`config.mk`:
```
export PLATFORM = asap7
export DESIGN_NAME = alu_pipe
export DESIGN_NICKNAME = d
export VERILOG_FILES = /design/src/rtl/alu_pipe.sv
export SDC_FILE = /design/constraint.sdc
export NUM_CORES = 2
export LEC_CHECK = 0
export ABC_AREA = 0
export BUFFER_PORTS_ARGS = -buffer_cell BUFx2_ASAP7_75t_R
export CAP_MARGIN = 20
export CORE_MARGIN = 2
export CORE_UTILIZATION = 42
export CORNER = TC
export CTS_CLUSTER_DIAMETER = 25
export DETAILED_ROUTE_END_ITERATION = 6
export PLACE_DENSITY_LB_ADDON = 0.12
export REMOVE_ABC_BUFFERS = 1
export SYNTH_ARGS = -nofsm -noshare
export SYNTH_HDL_FRONTEND = slang
export SYNTH_SLANG_ARGS = --single-unit
```
`constraint.sdc`:
```
# times in ps, capacitances in fF
create_clock -name clk_i -period 1854 [get_ports clk_i]
set_clock_uncertainty 20 [all_clocks]
set_input_delay 278.1 -clock clk_i [delete_from_list [all_inputs] [get_ports clk_i]]
set_output_delay 278.1 -clock clk_i [all_outputs]
set_load 1 [all_outputs]
```
`src/rtl/alu_pipe.sv`:
```
// alu_pipe: registered ALU with valid/ready handshakes and a sequential shift-add multiplier.
// Define ALU_SHIFT_EN to add SLL (0011) and SRL (0100).
module alu_pipe #(
    parameter int WIDTH = 64
) (
    input  logic             clk_i,
    input  logic             rst_i,
    input  logic             in_valid_i,
    output logic             in_ready_o,
    input  logic [WIDTH-1:0] src1_i,
    input  logic [WIDTH-1:0] src2_i,
    input  logic [3:0]       ctrl_i,
    output logic             out_valid_o,
    input  logic             out_ready_i,
    output logic [WIDTH-1:0] result_o,
    output logic             zero_o,
    output logic             cout_o,
    output logic             overflow_o,
    output logic             busy_o
);
    localparam int CNT_W = $clog2(WIDTH) + 1;
    localparam int SH_W  = $clog2(WIDTH);
    localparam logic [3:0] OP_MUL = 4'b1000;

    typedef enum logic [1:0] {IDLE, MUL, DONE} state_t;

    state_t             r_state;
    logic [CNT_W-1:0]   r_cnt;
    logic [WIDTH-1:0]   r_mplier;
    logic [2*WIDTH-1:0] r_mcand;
    logic [2*WIDTH-1:0] r_acc;
    logic               r_out_valid;
    logic [WIDTH-1:0]   r_result;
    logic               r_zero;
    logic               r_cout;
    logic               r_ovf;

    logic               w_accept;
    logic               w_take;
    logic [WIDTH:0]     w_add;
    logic [WIDTH:0]     w_sub;
    logic               w_add_ovf;
    logic               w_sub_ovf;
    logic [WIDTH-1:0]   w_res;
    logic               w_cout;
    logic               w_ovf;

    assign in_ready_o  = (r_state == IDLE) && (!r_out_valid || out_ready_i);
    assign w_accept    = in_valid_i && in_ready_o;
    assign w_take      = r_out_valid && out_ready_i;
    assign out_valid_o = r_out_valid;
    assign result_o    = r_result;
    assign zero_o      = r_zero;
    assign cout_o      = r_cout;
    assign overflow_o  = r_ovf;
    assign busy_o      = (r_state == MUL);

    // SUB shares the adder form A + ~B + 1 so its carry means "no borrow".
    assign w_add     = {1'b0, src1_i} + {1'b0, src2_i};
    assign w_sub     = {1'b0, src1_i} + {1'b0, ~src2_i} + {{WIDTH{1'b0}}, 1'b1};
    assign w_add_ovf = (src1_i[WIDTH-1] == src2_i[WIDTH-1]) && (w_add[WIDTH-1] != src1_i[WIDTH-1]);
    assign w_sub_ovf = (src1_i[WIDTH-1] != src2_i[WIDTH-1]) && (w_sub[WIDTH-1] != src1_i[WIDTH-1]);

    always_comb begin
        w_res  = '0;
        w_cout = 1'b0;
        w_ovf  = 1'b0;
        case (ctrl_i)
            4'b0000: w_res = src1_i & src2_i;
            4'b0001: w_res = src1_i | src2_i;
            4'b0010: begin
                w_res  = w_add[WIDTH-1:0];
                w_cout = w_add[WIDTH];
                w_ovf  = w_add_ovf;
            end
            4'b0110: begin
                w_res  = w_sub[WIDTH-1:0];
                w_cout = w_sub[WIDTH];
                w_ovf  = w_sub_ovf;
            end
            4'b0111: w_res = {{(WIDTH-1){1'b0}}, w_sub[WIDTH-1] ^ w_sub_ovf};
            4'b1100: w_res = ~(src1_i | src2_i);
            4'b1101: w_res = ~(src1_i & src2_i);
`ifdef ALU_SHIFT_EN
            4'b0011: w_res = src1_i << src2_i[SH_W-1:0];
            4'b0100: w_res = src1_i >> src2_i[SH_W-1:0];
`endif
            default: w_res = '0;
        endcase
    end

    always_ff @(posedge clk_i or posedge rst_i) begin
        if (rst_i) begin
            r_state     <= IDLE;
            r_cnt       <= '0;
            r_mplier    <= '0;
            r_mcand     <= '0;
            r_acc       <= '0;
            r_out_valid <= 1'b0;
            r_result    <= '0;
            r_zero      <= 1'b0;
            r_cout      <= 1'b0;
            r_ovf       <= 1'b0;
        end else begin
            case (r_state)
                IDLE: if (w_accept && ctrl_i == OP_MUL) begin
                    r_state  <= MUL;
                    r_mplier <= src2_i;
                    r_mcand  <= {{WIDTH{1'b0}}, src1_i};
                    r_acc    <= '0;
                    r_cnt    <= '0;
                end
                MUL: begin
                    if (r_mplier[0]) r_acc <= r_acc + r_mcand;
                    r_mplier <= r_mplier >> 1;
                    r_mcand  <= r_mcand << 1;
                    r_cnt    <= r_cnt + 1'b1;
                    if (r_cnt == CNT_W'(WIDTH - 1)) r_state <= DONE;
                end
                DONE:    r_state <= IDLE;
                default: r_state <= IDLE;
            endcase
            // The output register is free in DONE because MUL is only accepted when it is.
            if (r_state == DONE) begin
                r_out_valid <= 1'b1;
                r_result    <= r_acc[WIDTH-1:0];
                r_zero      <= (r_acc[WIDTH-1:0] == '0);
                r_cout      <= |r_acc[2*WIDTH-1:WIDTH];
                r_ovf       <= |r_acc[2*WIDTH-1:WIDTH];
            end else if (w_accept && ctrl_i != OP_MUL) begin
                r_out_valid <= 1'b1;
                r_result    <= w_res;
                r_zero      <= (w_res == '0);
                r_cout      <= w_cout;
                r_ovf       <= w_ovf;
            end else if (w_take) begin
                r_out_valid <= 1'b0;
            end
        end
    end
endmodule
```
# == Word level (Yosys, flattened, before mapping) ==
# Cells that the tools add are included.
# word_totals
inputBits,136
ff_bits,397
mem_bits_ro,0
latchBits,0
n_memories,0
ram_bits,0
# classes
n_bitwise,6
div,0
n_lt_le_gt_ge,0
mul,0
n_eq_ne,18
n_reduce_logical,20
muxes,26
shifts,0
add_sub_neg,5
# op_table
op,count
$pmux 128 s2,2
$pmux 64 s7,1
$mux 128,3
$mux 64,3
$not 64->64,3
$add 64x64->65,2
$add 128x128->128,1
$logic_not 64->1,2
$pmux 64 s2,1
$add 65x1->65 const B,1
$and 64x64->64,1
$or 64x64->64,1
$reduce_or 64->1,1
$pmux 7 s2,1
$eq 4x4->1 const B,3
$mux 1,9
$eq 4x3->1 const B,2
$add 7x1->7 const B,1
$eq 7x6->1 const B,1
$logic_and 1x1->1,7
$mux 7,1
$ne 2x1->1 const B,3
$eq 4x1->1 const B,1
$eq 4x2->1 const B,1
17 further kinds,23

# == Depth between registers and ports, before layout ==
# depth
word_depth,10
mapped_depth,17
mapped_depth_nobuf,17

# == Least setup slack after synthesis ==
# No wires, ideal clock.
# synth_timing
path_kind,input port to flip-flop
startpoint,input port src2_i[0]
endpoint,"register r_zero, in the netlist zero_o"
setup_time_ps,18.4
cell_stages,16
path_buffers,1
arrival_ps,750.7
setup_slack_ps,1064.8
cell_sequence,BUFx3 AND2x2 FAx1 MAJx2 AOI211x1 OA211x2 AO21x1 AO32x1 OAI22x1 AND3x1 AND5x1 AND5x1 AND5x1 AND4x1 AND2x2 OR3x2
# synth_via
elab_chain_len,10
# synth_rtl
element,line_no,rtl
from (decl),11,"input logic [WIDTH-1:0] src2_i,"
$not 64->64,60,"assign w_sub = {1'b0, src1_i} + {1'b0, ~src2_i} + {{WIDTH{1'b0}}, 1'b1};"
$add 64x64->65,60,
$add 65x1->65,60,
$ne 1x1->1,62,assign w_sub_ovf = (src1_i[WIDTH-1] != src2_i[WIDTH-1]) && (w_sub[WIDTH-1] != src1_i[WIDTH-1]);
$logic_and 1x1->1,62,
$xor 1x1->1,81,"4'b0111: w_res = {{(WIDTH-1){1'b0}}, w_sub[WIDTH-1] ^ w_sub_ovf};"
$pmux 64 s7 (*),68,case (ctrl_i)
$logic_not 64->1 (*),133,r_zero <= (w_res == '0);
$mux 1 (*),130,end else if (w_accept && ctrl_i != OP_MUL) begin
$mux 1 (*),124,if (r_state == DONE) begin
to (signal assigned),127,r_zero <= (r_acc[WIDTH-1:0] == '0);
to (signal assigned),133,
to (decl),34,logic r_zero;
# Mark *: on every way between the ends. The rest lies on a longest branch, timed or not. The select of a mux whose other input is x is not followed.
# A chain may end at the register's enable or synchronous reset.

# == Worst setup path after layout ==
# layout_timing
startpoint,input port ctrl_i[0]
endpoint,"register r_zero, in the netlist zero_o"
# layout_via
elab_chain_len,5
# layout_rtl
element,line_no,rtl
from (decl),12,"input logic [3:0] ctrl_i,"
"$eq 4x4->1, or another cell as far along",68,
$pmux 64 s7,68,
$logic_not 64->1,133,
$mux 1,130,
$mux 1,124,
# Parallel ways exist; a longest one is shown, timed or not. The select of a mux whose other input is x is not followed.

==> metrics.yaml <==
status:
  status: "finished clean"
worst_setup_path:
  endpoint_kind: "register"
  slowest_stage: "AND4x1"
  cp_cell_sequence: "BUFx3 > INVx2 > AND4x1 > BUFx3 > AO32x1 > OAI22x1 > AND3x1 > AND5x1 > AND5x1 > AND5x1 > AND4x1 > AND2x2 > OR3x2"
  worstSetupStartpointType: "primary input"
  slowest_delay_ps: 95
  crit_fanout: 50
  path_class: "primary input to register"
  crit_top_cell: "AND5x1"
  crit_required_ps: 1922
  worstPathArrival_ps: 905
route:
  drtIter0Drc: 1476
  wl_m2_um: 8410
  num_vias: 57100
  wl_m4_um: 2080
  antenna_left: 0
  drt-wirelength-per-cell_um: 3.48
  drcViolationCount: 0
  routed_wl_um: 21900
  via_per_inst: 9.09
  m3WireLength_um: 10900
  firstDrtPassIters: 5
placed_design:
  dp.cells: 6236
  place_congestion: 0.659
  place_hpwl_um: 17200
  portBuffers: 205
die:
  start_util: 0.425
  dieArea_um2: 1990
  io_pins: 206
  fp.coreArea_um2: 1630
  dieHeight_um: 44.6
  die_x_um: 44.6
  core.rowCount: 149
synth:
  synth_area_leaders: "DFFASRHQNx1 (22%), AO21x1 (7.2%), AND2x2 (6.4%)"
  async_reset_ff_frac: 1.00
  netlist_instances: 5691
  yosysMostFrequentCell: "AO21x1"
  ys_seq_elements: 397
  synth_area_leader_cell: "DFFASRHQNx1"
  yosysTopAreaCellShare: 0.218
  ys_types: 61
  synth_ff_type: "DFFASRHQNx1"
  ys_seq_area_frac: 0.218
  ys_warn_count: 1
  syn-cell-area_um2: 692
  yosys-top-cells-count: "AO21x1 (571), AND2x2 (509), INVx1 (416)"
  syn_avg_cell_area_um2: 0.122
timing:
  holdWs_ps: 35.7
  relSlewSlack: 0.0132
  slew_violations: 0
  final_hold_viol_count: 0
  period_share: 0.452
  rsz0062_at_grt: "false"
  setup_violations: 0
  fin_tns_setup_ps: 0
  worst_slew_pin_slew_ps: 316
  max_freq_ghz: 1.19
  layout_min_cycle_time_ps: 837
global_route:
  grt.total_usage: 0.125
  grt_max_degree: 98
  grt_pass1_vias: 47600
  grt_pass1_wl_um: 30900
  grt_overflow: 0
cts:
  ctsResizeCount: 0
  clk_pin_slew_worst_paths_ps: 17
  clock-sinks: 397
  cts_root_buffer: "BUFx8"
  tritoncts: "built"
  cts_max_path_buffers: 3
  cts_setup_buffers: 0
  cts_htree_levels: 1
  clk_latency_ps: 112
  ctsHoldBuffers: 0
  cts_buffers: 27
hold_path:
  hold_path_class: "register to register"
final_layout:
  num_antenna_cells: 0
  drive_gt1_frac: 0.363
  final_util: 0.438
  nets: 6031
  instances_no_fill: 6285
  fill_cells: 8891
  areaGrowthSynthToFinish_pct: 3.19
job:
  cap_violations: 0
power_and_ir_drop:
  peakVddDrop_mv: 0.577
  power_density_nw_per_um2: 814
  p_leak_nw: 661
  fin_total_pwr_mw: 0.581
[cell families (layout without fill, tap and decap cells)]
kind of cell | count (synthesis) | in the layout | synth area share
AOI/OAI and AO/OA | 1988 | 1988 | 0.333
and+or+nand+nor | 1809 | 1809 | 0.237
buffers and inverters | 894 | 719 | 0.0813
DFF | 397 | 397 | 0.218
xor gates and xnor gates | 381 | 381 | 0.0885
adders and majority gates | 221 | 221 | 0.0423
other | 1 | 397 | 0.0000632
[cell usage in the layout, fill, tap and decap left out, types with 62 or more instances in the layout]
master	n
MAJx2	215
AND2x2	509
NOR2x1	105
OAI21x1	278
INVx1	413
AND3x1	230
OR3x1	212
XNOR2x2	141
BUFx2	204
OA21x2	208
AND4x1	110
TIEHIx1	397
DFFASRHQNx1	397
AO32x1	62
NAND2x1	369
AO21x1	570
OR2x2	167
OAI22x1	90
OA211x2	264
XOR2x2	230
AOI21x1	215
AO221x1	100
[final cells by class]
class | count | area (um^2) | area share
clock buffers | 34 | 9.51 | 0.0133
clock inverters | 15 | 2.57 | 0.00359
inverters | 420 | 18.6 | 0.0260
multi-input cells | 4399 | 485 | 0.679
flip-flops and latches | 397 | 150 | 0.211
well taps | 373 | 10.9 | 0.0152
tie cells | 397 | 17.4 | 0.0243
repair buffers | 250 | 19.5 | 0.0273
[registers in the layout (all words and copies together), names as in the netlist]
signal	cells
zero_o	1
result_o	64
r_mcand	128
out_valid_o	1
cout_o	1
overflow_o	1
r_acc	128
r_cnt	7
r_state	2
r_mplier	64
[worst max-delay path: cells and delay by family]
| family | cells | cell delay, ps |
|---|---|---|
| simple gates | 8 | 328 |
| compound gates | 2 | 74 |
| buf+inv | 3 | 183 |
[stage by stage]
step	area (um^2)	worst slack, ps
6_report	714	1017
5_1_grt	714	1005
4_1_cts	714	1015
3_5_place_dp	702	894
3_3_place_gp	702	892
2_1_floorplan	671	-202
[routing by layer]
layer  global-route usage  vias to the layer above  part of all wire
M1                      -                    20200                 -
M2                  0.299                    33000              0.38
M3                  0.261                     3598              0.50
M4                 0.0250                      317             0.095
M5                 0.0173                        4             0.023
M6                      0                        2                 0
M7                      0                        -                 0
[power by group]
group,total (mW),internal [mW],switching [mW],leakage (nW)
Combinational,0.192,0.0755,0.116,578
Clock,0.222,0.113,0.109,16.9
Sequential,0.167,0.167,0.00000000000000490,65.8
Total,0.581,0.355,0.225,661
[path summary, 6_finish.rpt]
kind	end	startpoint	slack [ps]	depth (start not counted)
worst max-delay path	zero_o	ctrl_i[0]	1017	13
worst min-delay path	r_mplier[20]	r_mplier[20]	36	1
worst max register to register	r_acc[122]	r_acc[1]	1180	16
worst min register to register	r_mplier[20]	r_mplier[20]	36	1
max in group asynchronous	r_mplier[53]	rst_i	1281	5
min in group asynchronous	r_cnt[0]	rst_i	168	2
No activity file was read; power rests on OpenSTA's default activity.
